### src/rtl/seg_pkg.sv
// Shared types, glyph constants and FSM state encoding for the 7-segment scanner.
package seg_pkg;

   typedef logic [6:0] seg7_t;   // active-low {g,f,e,d,c,b,a}

   localparam seg7_t SEG_BLANK = 7'b1111111;
   localparam seg7_t SEG_MINUS = 7'b0111111;
   localparam seg7_t SEG_E     = 7'b0000110;

   typedef enum logic [1:0] {
      ST_IDLE    = 2'd0,
      ST_CONVERT = 2'd1,
      ST_COMMIT  = 2'd2
   } state_t;

   // Hex digit to active-low segment pattern.
   function automatic seg7_t seg_glyph(input logic [3:0] v);
      seg7_t g;
      case (v)
         4'h0: g = 7'b1000000;
         4'h1: g = 7'b1111001;
         4'h2: g = 7'b0100100;
         4'h3: g = 7'b0110000;
         4'h4: g = 7'b0011001;
         4'h5: g = 7'b0010010;
         4'h6: g = 7'b0000010;
         4'h7: g = 7'b1111000;
         4'h8: g = 7'b0000000;
         4'h9: g = 7'b0011000;
         4'hA: g = 7'b0001000;
         4'hB: g = 7'b0000011;
         4'hC: g = 7'b1000110;
         4'hD: g = 7'b0100001;
         4'hE: g = 7'b0000110;
         default: g = 7'b0001110;
      endcase
      return g;
   endfunction

endpackage

### src/rtl/bin2bcd_seq.sv
// Sequential double-dabble converter: one shift-add-3 step per clock,
// exactly DATA_W steps after a start pulse. o_done is high during the last step.
module bin2bcd_seq #(
   parameter int DATA_W     = 32,
   parameter int BCD_DIGITS = 11
) (
   input  logic                    clk,
   input  logic                    rst_n,
   input  logic                    i_start,
   input  logic [DATA_W-1:0]       i_bin,
   output logic                    o_done,
   output logic [4*BCD_DIGITS-1:0] o_bcd
);

   localparam int CNT_W = $clog2(DATA_W + 1);
   localparam int BW    = 4 * BCD_DIGITS;

   logic [DATA_W-1:0] r_bin;
   logic [BW-1:0]     r_bcd;
   logic [BW-1:0]     w_adj;
   logic [CNT_W-1:0]  r_cnt;
   logic              r_run;
   logic              w_unused_msb;

   // Add 3 to every BCD nibble that is 5 or more before the shift.
   for (genvar i = 0; i < BCD_DIGITS; i++) begin : g_adj
      assign w_adj[4*i +: 4] = (r_bcd[4*i +: 4] >= 4'd5) ? r_bcd[4*i +: 4] + 4'd3
                                                          : r_bcd[4*i +: 4];
   end

   // The top nibble never carries out because BCD_DIGITS covers the full range.
   assign w_unused_msb = w_adj[BW-1];

   // Load on start, then shift one binary bit into the BCD register per cycle.
   always_ff @(posedge clk) begin
      if (!rst_n) begin
         r_bin <= '0;
         r_bcd <= '0;
         r_cnt <= '0;
         r_run <= 1'b0;
      end else if (i_start) begin
         r_bin <= i_bin;
         r_bcd <= '0;
         r_cnt <= CNT_W'(DATA_W);
         r_run <= 1'b1;
      end else if (r_run) begin
         r_bin <= {r_bin[DATA_W-2:0], 1'b0};
         r_bcd <= {w_adj[BW-2:0], r_bin[DATA_W-1]};
         r_cnt <= r_cnt - 1'b1;
         if (r_cnt == CNT_W'(1)) r_run <= 1'b0;
      end
   end

   assign o_done = r_run && (r_cnt == CNT_W'(1));
   assign o_bcd  = r_bcd;

endmodule

### src/rtl/seg_display_scan.sv
// Multiplexed 7-segment driver: captures a value on load, converts it to
// decimal (signed or unsigned) or hex digits, then scans the digits out.
module seg_display_scan
   import seg_pkg::*;
#(
   parameter int NUM_DIGITS  = 4,
   parameter int DATA_W      = 32,
   parameter int REFRESH_DIV = 50000
) (
   input  logic                  clk,
   input  logic                  rst_n,
   input  logic [DATA_W-1:0]     data_in,
   input  logic                  load,
   input  logic                  hex_mode,
   input  logic                  signed_mode,
   input  logic                  blank_lz,
   output logic                  busy,
   output logic [6:0]            seg_n,
   output logic [NUM_DIGITS-1:0] an_n
);

   localparam int BCD_D  = (DATA_W * 302 + 999) / 1000 + 1;
   localparam int SCAN_W = $clog2(REFRESH_DIV);
   localparam int IDX_W  = $clog2(NUM_DIGITS);

   state_t r_state, w_state_nxt;

   logic                  r_hex, r_neg, r_blz;
   logic [DATA_W-1:0]     r_mag;
   logic                  w_neg, w_start, w_done, w_ovf;
   logic [DATA_W-1:0]     w_mag;
   logic [4*BCD_D-1:0]    w_bcd;
   logic [63:0]           w_src;
   logic [4:0]            w_nd;

   logic [NUM_DIGITS-1:0][6:0] w_disp, r_dig;

   logic [SCAN_W-1:0]     r_scan;
   logic [IDX_W-1:0]      r_idx, w_idx_nxt;
   logic [NUM_DIGITS-1:0] r_an;
   seg7_t                 r_seg;

   assign w_neg   = signed_mode & ~hex_mode & data_in[DATA_W-1];
   assign w_mag   = w_neg ? (~data_in + 1'b1) : data_in;
   assign w_start = (r_state == ST_IDLE) && load;

   bin2bcd_seq #(.DATA_W(DATA_W), .BCD_DIGITS(BCD_D)) u_bcd (
      .clk     (clk),
      .rst_n   (rst_n),
      .i_start (w_start & ~hex_mode),
      .i_bin   (w_mag),
      .o_done  (w_done),
      .o_bcd   (w_bcd)
   );

   // FSM state register.
   always_ff @(posedge clk) begin
      if (!rst_n) r_state <= ST_IDLE;
      else        r_state <= w_state_nxt;
   end

   // Next state: hex needs a single CONVERT cycle, decimal waits for the converter.
   always_comb begin
      w_state_nxt = r_state;
      case (r_state)
         ST_IDLE:    if (load) w_state_nxt = ST_CONVERT;
         ST_CONVERT: if (r_hex || w_done) w_state_nxt = ST_COMMIT;
         ST_COMMIT:  w_state_nxt = ST_IDLE;
         default:    w_state_nxt = ST_IDLE;
      endcase
   end

   assign busy = (r_state != ST_IDLE);

   // Capture the mode bits and magnitude when a load is accepted.
   always_ff @(posedge clk) begin
      if (!rst_n) begin
         r_hex <= 1'b0;
         r_neg <= 1'b0;
         r_blz <= 1'b0;
         r_mag <= '0;
      end else if (w_start) begin
         r_hex <= hex_mode;
         r_neg <= w_neg;
         r_blz <= blank_lz;
         r_mag <= w_mag;
      end
   end

   // Both hex and BCD results are nibble vectors; pad to a common width.
   assign w_src = r_hex ? 64'(r_mag) : 64'(w_bcd);

   // Count of significant digits (at least one, so zero still shows "0").
   always_comb begin
      w_nd = 5'd1;
      for (int i = 0; i < 16; i++)
         if (w_src[4*i +: 4] != 4'd0) w_nd = 5'(i + 1);
   end

   // A negative value reserves one digit position for the minus sign.
   assign w_ovf = w_nd > (5'(NUM_DIGITS) - 5'(r_neg));

   // Build the glyph for every digit position from the converted value.
   always_comb begin
      w_disp = {NUM_DIGITS{SEG_BLANK}};
      for (int i = 0; i < NUM_DIGITS; i++) begin
         if (w_ovf)
            w_disp[i] = SEG_E;
         else if (5'(i) < w_nd)
            w_disp[i] = seg_glyph(w_src[4*i +: 4]);
         else if (r_neg && (5'(i) == (r_blz ? w_nd : 5'(NUM_DIGITS - 1))))
            w_disp[i] = SEG_MINUS;
         else if (!r_blz)
            w_disp[i] = seg_glyph(4'd0);
      end
   end

   // Digit registers only change in COMMIT and hold until the next one.
   always_ff @(posedge clk) begin
      if (!rst_n)                    r_dig <= {NUM_DIGITS{SEG_BLANK}};
      else if (r_state == ST_COMMIT) r_dig <= w_disp;
   end

   assign w_idx_nxt = (r_idx == IDX_W'(NUM_DIGITS - 1)) ? '0 : r_idx + 1'b1;

   // Scan timer: on each slot wrap select the next digit and latch its glyph.
   always_ff @(posedge clk) begin
      if (!rst_n) begin
         r_scan <= '0;
         r_idx  <= '0;
         r_an   <= ~NUM_DIGITS'(1);
         r_seg  <= SEG_BLANK;
      end else if (r_scan == SCAN_W'(REFRESH_DIV - 1)) begin
         r_scan <= '0;
         r_idx  <= w_idx_nxt;
         r_an   <= ~(NUM_DIGITS'(1) << w_idx_nxt);
         r_seg  <= r_dig[w_idx_nxt];
      end else begin
         r_scan <= r_scan + 1'b1;
      end
   end

   assign an_n  = r_an;
   assign seg_n = r_seg;

endmodule
### config.mk
export PLATFORM = ihp-sg13g2
export DESIGN_NAME = seg_display_scan
export DESIGN_NICKNAME = d
export VERILOG_FILES = /design/src/rtl/seg_pkg.sv /design/src/rtl/bin2bcd_seq.sv /design/src/rtl/seg_display_scan.sv
export SDC_FILE = /design/constraint.sdc
export NUM_CORES = 1
export LEC_CHECK = 0
export ABC_AREA = 0
export BUFFER_PORTS_ARGS = -buffer_cell sg13g2_buf_4
export CELL_PAD_IN_SITES_DETAIL_PLACEMENT = 1
export CELL_PAD_IN_SITES_GLOBAL_PLACEMENT = 2
export CORE_UTILIZATION = 42
export CTS_BUF_LIST = sg13g2_buf_16
export DETAILED_ROUTE_END_ITERATION = 10
export GPL_ROUTABILITY_DRIVEN = 0
export MAX_ROUTING_LAYER = Metal4
export PLACE_DENSITY = 0.94
export SLEW_MARGIN = 20
export SYNTH_ARGS = -nofsm -noshare
export SYNTH_HDL_FRONTEND = slang
export SYNTH_HIERARCHICAL = 1
export SYNTH_SLANG_ARGS = --single-unit
### constraint.sdc
create_clock -name clk -period 1.6 [get_ports clk]
set_input_delay 0.32 -clock clk [delete_from_list [all_inputs] [get_ports clk]]
set_output_delay 0.32 -clock clk [all_outputs]
set_load 0.02 [all_outputs]
==> results of run 1 <==
state kept, by name, summed over array words and instances, names as in the netlist, 2 cells and up:
name and flops:
seg_n 7, r_scan 16, u_bcd/r_cnt 6, r_idx 2, u_bcd/o_bcd 44, r_dig 28, u_bcd/r_bin 32, an_n 4
r_mag 32, r_state 2
cells by family (layout without fill, tap and decap cells):
group	after synthesis	after routing	share of synthesized area, %
simple gates	517	517	22.57
compound gates	300	300	14.35
flops	177	177	43.53
buf+inv	125	372	5.447
mux	99	99	9.720
xor+xnor	59	59	4.300
other cells	2	177	0.07288
final timing paths:
check	startpoint	to	slack, ns	cells past startpoint
setup / recovery	r_hex	r_dig[24]	-0.005	10
hold / removal	blank_lz	r_blz	0.21	3
setup reg to reg	r_hex	r_dig[24]	-0.005	10
hold reg to reg	r_mag[29]	r_mag[29]	0.31	2
through the flow:
stage	setup TNS, ns	util (%)
after global placement	-0.7388	48.64
final	-0.005152	54.20
after floorplan	0	-
after CTS	-0.002829	53.81
after global routing	-1.318	54.20
after detailed placement	-2.384	48.66
final cells by class:
type / count / area, sq um / area share (%)
Inverter: 20 / 112.5 / 0.4430
Clock inverter: 15 / 81.65 / 0.3215
Timing Repair Buffer: 288 / 2749 / 10.82
Sequential cell: 177 / 8673 / 34.15
Tie cell: 177 / 1285 / 5.059
Clock buffer: 49 / 2223 / 8.753
Multi-Input combinational cell: 975 / 10270 / 40.45
synth_stat cells (18+ instances only):
cell type        number  area, sq um
sg13g2_nand2_1       95        689.5
sg13g2_nor2_1       154         1118
sg13g2_xnor2_1       32        464.5
sg13g2_xor2_1        27        391.9
sg13g2_buf_1         63        457.2
sg13g2_dfrbpq_1     177         8671
sg13g2_nand2b_1      43        390.1
sg13g2_a22oi_1       18        195.3
sg13g2_nand3_1       26        235.9
sg13g2_buf_2         28        254.0
sg13g2_mux2_1        92         1669
sg13g2_a21oi_1      120         1089
sg13g2_inv_1         18        97.98
sg13g2_o21ai_1      137         1243
sg13g2_and2_1        56        508.0
sg13g2_nor2b_1       43        390.1
sg13g2_nor3_1        33        299.4
worst max-delay path, delay by kind of cell (launching register included):
| family | cells | cell delay (ns) |
|---|---|---|
| buf+inv | 3 | 0.31 |
| simple gates | 4 | 0.56 |
| flops | 1 | 0.22 |
| compound gates | 3 | 0.40 |
power by group through the flow:
| stage | Combinational (uW) | Sequential (uW) | Clock, uW |
|---|---|---|---|
| 6_report | 1580 | 6220 | 6240 |
| 5_1_grt | 1740 | 6230 | 6490 |
| 4_1_cts | 1500 | 6210 | 6290 |
| 3_5_place_dp | 1450 | 6250 | 0 |
| 3_3_place_gp | 1410 | 6240 | 0 |
| 2_1_floorplan | 988 | 6230 | 0 |
layer usage:
layer	share of wire (%)	vias to the layer above	global-route usage, %	routed length [um]
Metal1	-	5209	-	-
Metal2	58	4603	24.79	25840
Metal3	40	150	12.96	17690
Metal4	2.0	0	0.1553	910
Metal5	0	-	-	0
repair_timing:
| action | CTS | global route |
|---|---|---|
| gates resized for setup | 10 | 29 |
| endpoints found under the setup margin | 15 | 28 |
| setup buffers | 5 | 10 |
| pin swaps | 5 | 21 |
==> impl_metrics.yaml, run 1 <==
outcome:
  outcome: "finished, violations left"
  failed_checks: "max-fanout violations, negative setup slack"
finish:
  layout.cells.most_common: "sg13g2_buf_1"
  fin_area_sq_um: 25390
  n_antenna_cell: 0
  non_filler_cells_in_the_finished_layout: 1701
  nFillCells: 3207
  fin_nets: 1726
  drive_gt1_share_pct: 11.05
  layout_common_cells: "sg13g2_buf_1 (189), sg13g2_tiehi (177), sg13g2_dfrbpq_1 (176)"
  areaGrowthSynthToFinish_pct: 27.49
die:
  core_sq_um: 46850
  placementRows: 57
  die_width_um: 252.8
  tapcell.inserted: 0
  die_height_um: 252.8
  ioPinCount: 50
  initial_core_util_pct: 42.52
  floorplan.die_area_sq_um: 63890
placement:
  count_of_buffers_inserted_at_the_top_level_ports: 49
  dpl.hpwl_um: 32420
  post-place-cells: 1624
  dpl_worst_slack_ns: -0.1276
  postPlaceCellArea_sq_um: 22800
critical_path:
  worst-setup-path-type: "flop to flop"
  worst_setup_path_end_kind: "flop"
  critical_path.cell_chain: "nand2b_1, or4_1, a221oi_1, buf_2, and2_2, buf_8, nand3_1, buf_1, a21o_1, o21ai_1"
  critPathMaxStageDelay_ns: 0.25
  cp_max_fo: 4
  cp.required_ns: 1.76
  crit_path_start_kind: "flop"
  worst_path_cell_with_the_longest_stage_delay: "sg13g2_or4_1"
  cp_data_arrival_time_ns: 1.77
clock_tree:
  numClockSinks: 177
  cts_buffers: 49
  cts.htree.levels: 5
  cts_root_buffer: "sg13g2_buf_16"
  postCtsHoldBufs: 0
  clkTransAtPathRegs_ns: 0.02
  worst_skew_pair.late_latency_ns: 0.29
  tritoncts_clock_tree: "built"
  max-clock-path-buffers: 3
sta:
  maxClockFrequency_mhz: 623.0
  setup_viol: 1
  period_share_pct: 100.3
  worst_slew_margin_rel_pct: 85.30
  total_count_of_hold_check_failures_in_the_final_report: 0
  final_critical_path_setup_slack_ns: -0.005152
  timing_worst_slew_pin_value_ns: 0.3685
  layout_min_cycle_time_ns: 1.605
  fanout_violations: 1
  finClkSkew_ns: 0.007334
  fin_worst_hold_slack_ns: 0.2144
  rsz_0062_raised_after_global_routing: "yes"
  final-max-slew-violation-count: 0
global_routing:
  gr-total-overflow: 0
  grt_pass1_vias: 10590
  grt_start_max_net_pins: 17
  grt_first_pass_wirelength_um: 70940
  grt_util_all_layers_pct: 12.66
  antenna_found_initial: 0
drt:
  tritonroute_pass_1_iters: 5
  drt-total-wl_um: 44450
  routedWlPerCell_um: 26.13
  first_iter_violations: 570
  drc_errors: 0
  via_to_cell_ratio: 5.857
  detail-route-antenna-nets: 0
  via_total_after_detailed_routing: 9962
run:
  cap_viol_max_count: 0
synthesis:
  post_synth_inst_count: 1279
  netlist_area_sq_um: 19920
  number_of_synthesized_register_bits: 177
  synth.distinct_cells: 39
  sequential_cell_area_fraction_in_the_yosys_report_pct: 43.53
  synth.yosys.warnings: 4
  dominantRegCellSynth: "sg13g2_dfrbpq_1"
  synth_area_per_cell_sq_um: 15.57
pwr:
  switchingPower_uw: 2729
  powerDensity_nw_per_um2: 552.8
  pwr-share-comb_pct: 11.3
  power.ir.vdd_worst_mv: 19.62
  clock_power_share_pct: 44.4
  cell_internal_pwr_uw: 11310
  cellLeakagePower_uw: 1.322
  seqPwrFrac_pct: 44.3
  swShare_pct: 19.44
  report.power.total_uw: 14040
worst_hold_path:
  hold_class: "input port to flop"
Power figures use the tool's default switching activity.
==> inputs of run 2 (changes only) <==
- BUFFER_PORTS_ARGS: -buffer_cell sg13g2_buf_4 -> -buffer_cell sg13g2_buf_2
==> run 2 against run 1 <==
  * The flow finishes with violations (max-fanout violations)
  * Global-route usage fell by 0.27 points
  * Flip-flop and latch count is the same
  * Hold slack got worse by 0.033 ns
  * Largest power group unchanged
==> impl_metrics.yaml, run 2 (synthesis results as in run 1) <==
critical_path:
  cp_data_arrival_time_ns: 1.73
  crit_path_start_kind: "flop"
  worst_path_cell_with_the_longest_stage_delay: "sg13g2_a221oi_1"
  cp.required_ns: 1.78
  worst-setup-path-type: "flop to flop"
  critical_path.cell_chain: "nor4_2, buf_2, and2_1, a21oi_1, a221oi_1, o21ai_1, buf_4, buf_2, or2_1, a21oi_1"
  cp_max_fo: 8
  critPathMaxStageDelay_ns: 0.23
  worst_setup_path_end_kind: "flop"
global_routing:
  grt_pass1_vias: 10620
  grt_first_pass_wirelength_um: 69750
  gr-total-overflow: 0
  grt_most_used_layer: "Metal2"
  grt_start_max_net_pins: 17
  global_route.usage.metal3_pct: 12.91
  antenna_found_initial: 0
  grt_util_all_layers_pct: 12.39
  global_route.usage.metal4_pct: 0.03376
  grtUsagemetal2_pct: 24.09
pwr:
  cell_internal_pwr_uw: 11220
  powerDensity_nw_per_um2: 560.1
  cellLeakagePower_uw: 1.346
  pwr-share-comb_pct: 10.5
  seqPwrFrac_pct: 44.5
  swShare_pct: 19.59
  switchingPower_uw: 2734
  power.ir.vdd_worst_mv: 5.353
  clock_power_share_pct: 45.0
finish:
  drive_gt1_share_pct: 9.693
  fin_nets: 1717
  layout_common_cells: "sg13g2_buf_1 (192), sg13g2_tiehi (177), sg13g2_dfrbpq_1 (176)"
  areaGrowthSynthToFinish_pct: 25.09
  nFillCells: 3210
  n_antenna_cell: 0
  layout.cells.most_common: "sg13g2_buf_1"
  largest_register_ffs: 44
die:
  die_height_um: 252.8
  tapcell.inserted: 0
  placementRows: 57
  ioPinCount: 50
  die_width_um: 252.8
  floorplan.die_area_sq_um: 63890
  initial_core_util_pct: 42.52
  core_sq_um: 46850
drt:
  via_to_cell_ratio: 5.855
  via_total_after_detailed_routing: 9906
  routedWlPerCell_um: 25.73
  drt-total-wl_um: 43540
  drc_errors: 0
  first_iter_violations: 550
  tritonroute_pass_1_iters: 5
  detail-route-antenna-nets: 0
clock_tree:
  tritoncts_clock_tree: "built"
  worst_skew_pair.late_latency_ns: 0.31
  numClockSinks: 177
  cts_root_buffer: "sg13g2_buf_16"
  cts_buffers: 49
  max-clock-path-buffers: 3
  cts.htree.levels: 5
  clkTransAtPathRegs_ns: 0.02
outcome:
  outcome: "finished, violations left"
  failed_checks: "max-fanout violations"
sta:
  final.setup.tns_ns: 0
  fin_worst_hold_slack_ns: 0.1816
  final-max-slew-violation-count: 0
  timing_worst_slew_pin_value_ns: 0.3570
  total_count_of_hold_check_failures_in_the_final_report: 0
  period_share_pct: 97.01
  worst_slew_margin_rel_pct: 85.76
  layout_min_cycle_time_ns: 1.552
  maxClockFrequency_mhz: 644.3
  fanout_violations: 1
  setup_viol: 0
  finClkSkew_ns: 0.02311
run:
  cap_viol_max_count: 0
placement:
  count_of_buffers_inserted_at_the_top_level_ports: 49
  dpl.hpwl_um: 32150
worst_hold_path:
  hold_class: "input port to flop"
-- run 2: timing repair --
| item | CTS | global route |
|---|---|---|
| setup buffers | 1 | 5 |
| gates resized for setup | 4 | 17 |
| setup endpoints to repair | 12 | 39 |
| hold buffers | 0 | 0 |
| pin swaps | 2 | 9 |
-- run 2: worst max-delay path: cells and delay by family (launching register included) --
family | cells | cell delay [ns]
compound gates | 4 | 0.54
simple gates | 3 | 0.38
buf+inv | 3 | 0.34
flops | 1 | 0.19
-- run 2: path summary, 6_finish.rpt --
check,slack [ns],to,start,cells past startpoint
max,0.05,r_dig[26],u_bcd/o_bcd[17],10
min reg2reg,0.30,r_state[0],r_state[1],1
max reg2reg,0.05,r_dig[26],u_bcd/o_bcd[17],10
min,0.18,r_blz,blank_lz,3
-- run 2: power by group through the flow --
stage	Sequential, uW	Combinational (uW)	Clock [uW]
2_1_floorplan	6230	988	0
3_3_place_gp	6240	1360	0
3_5_place_dp	6250	1400	0
4_1_cts	6210	1430	6340
5_1_grt	6220	1620	6550
6_report	6210	1470	6280
-- run 2: area by class of cell --
class / count / area (sq um) / area share (%)
Timing Repair Buffer: 279 / 2310 / 9.270
Clock inverter: 15 / 81.65 / 0.3277
Clock buffer: 49 / 2223 / 8.921
Inverter: 20 / 112.5 / 0.4515
Tie cell: 177 / 1285 / 5.156
Multi-Input combinational cell: 975 / 10230 / 41.06
Sequential cell: 177 / 8673 / 34.81
-- run 2: layer usage --
metal	vias to the layer above	wire length, um
Metal1	5170	-
Metal2	4575	25120
Metal3	161	17500
Metal4	0	918
Metal5	-	0
-- run 2: per-stage QoR --
step | power, uW | cells | setup WS [ns] | util [%] | cell area [sq um]
floorplan | 7217 | 1454 | 0.1035 | - | 21190
detailed placement | 7647 | 1622 | -0.1793 | 47.96 | 22470
global route | 14390 | 1692 | -0.01424 | 53.18 | 24920
global placement | 7595 | 1622 | -0.06175 | 47.96 | 22470
finish | 13960 | 1692 | 0.04785 | 53.18 | 24920
CTS | 13980 | 1687 | 0.009368 | 52.95 | 24800
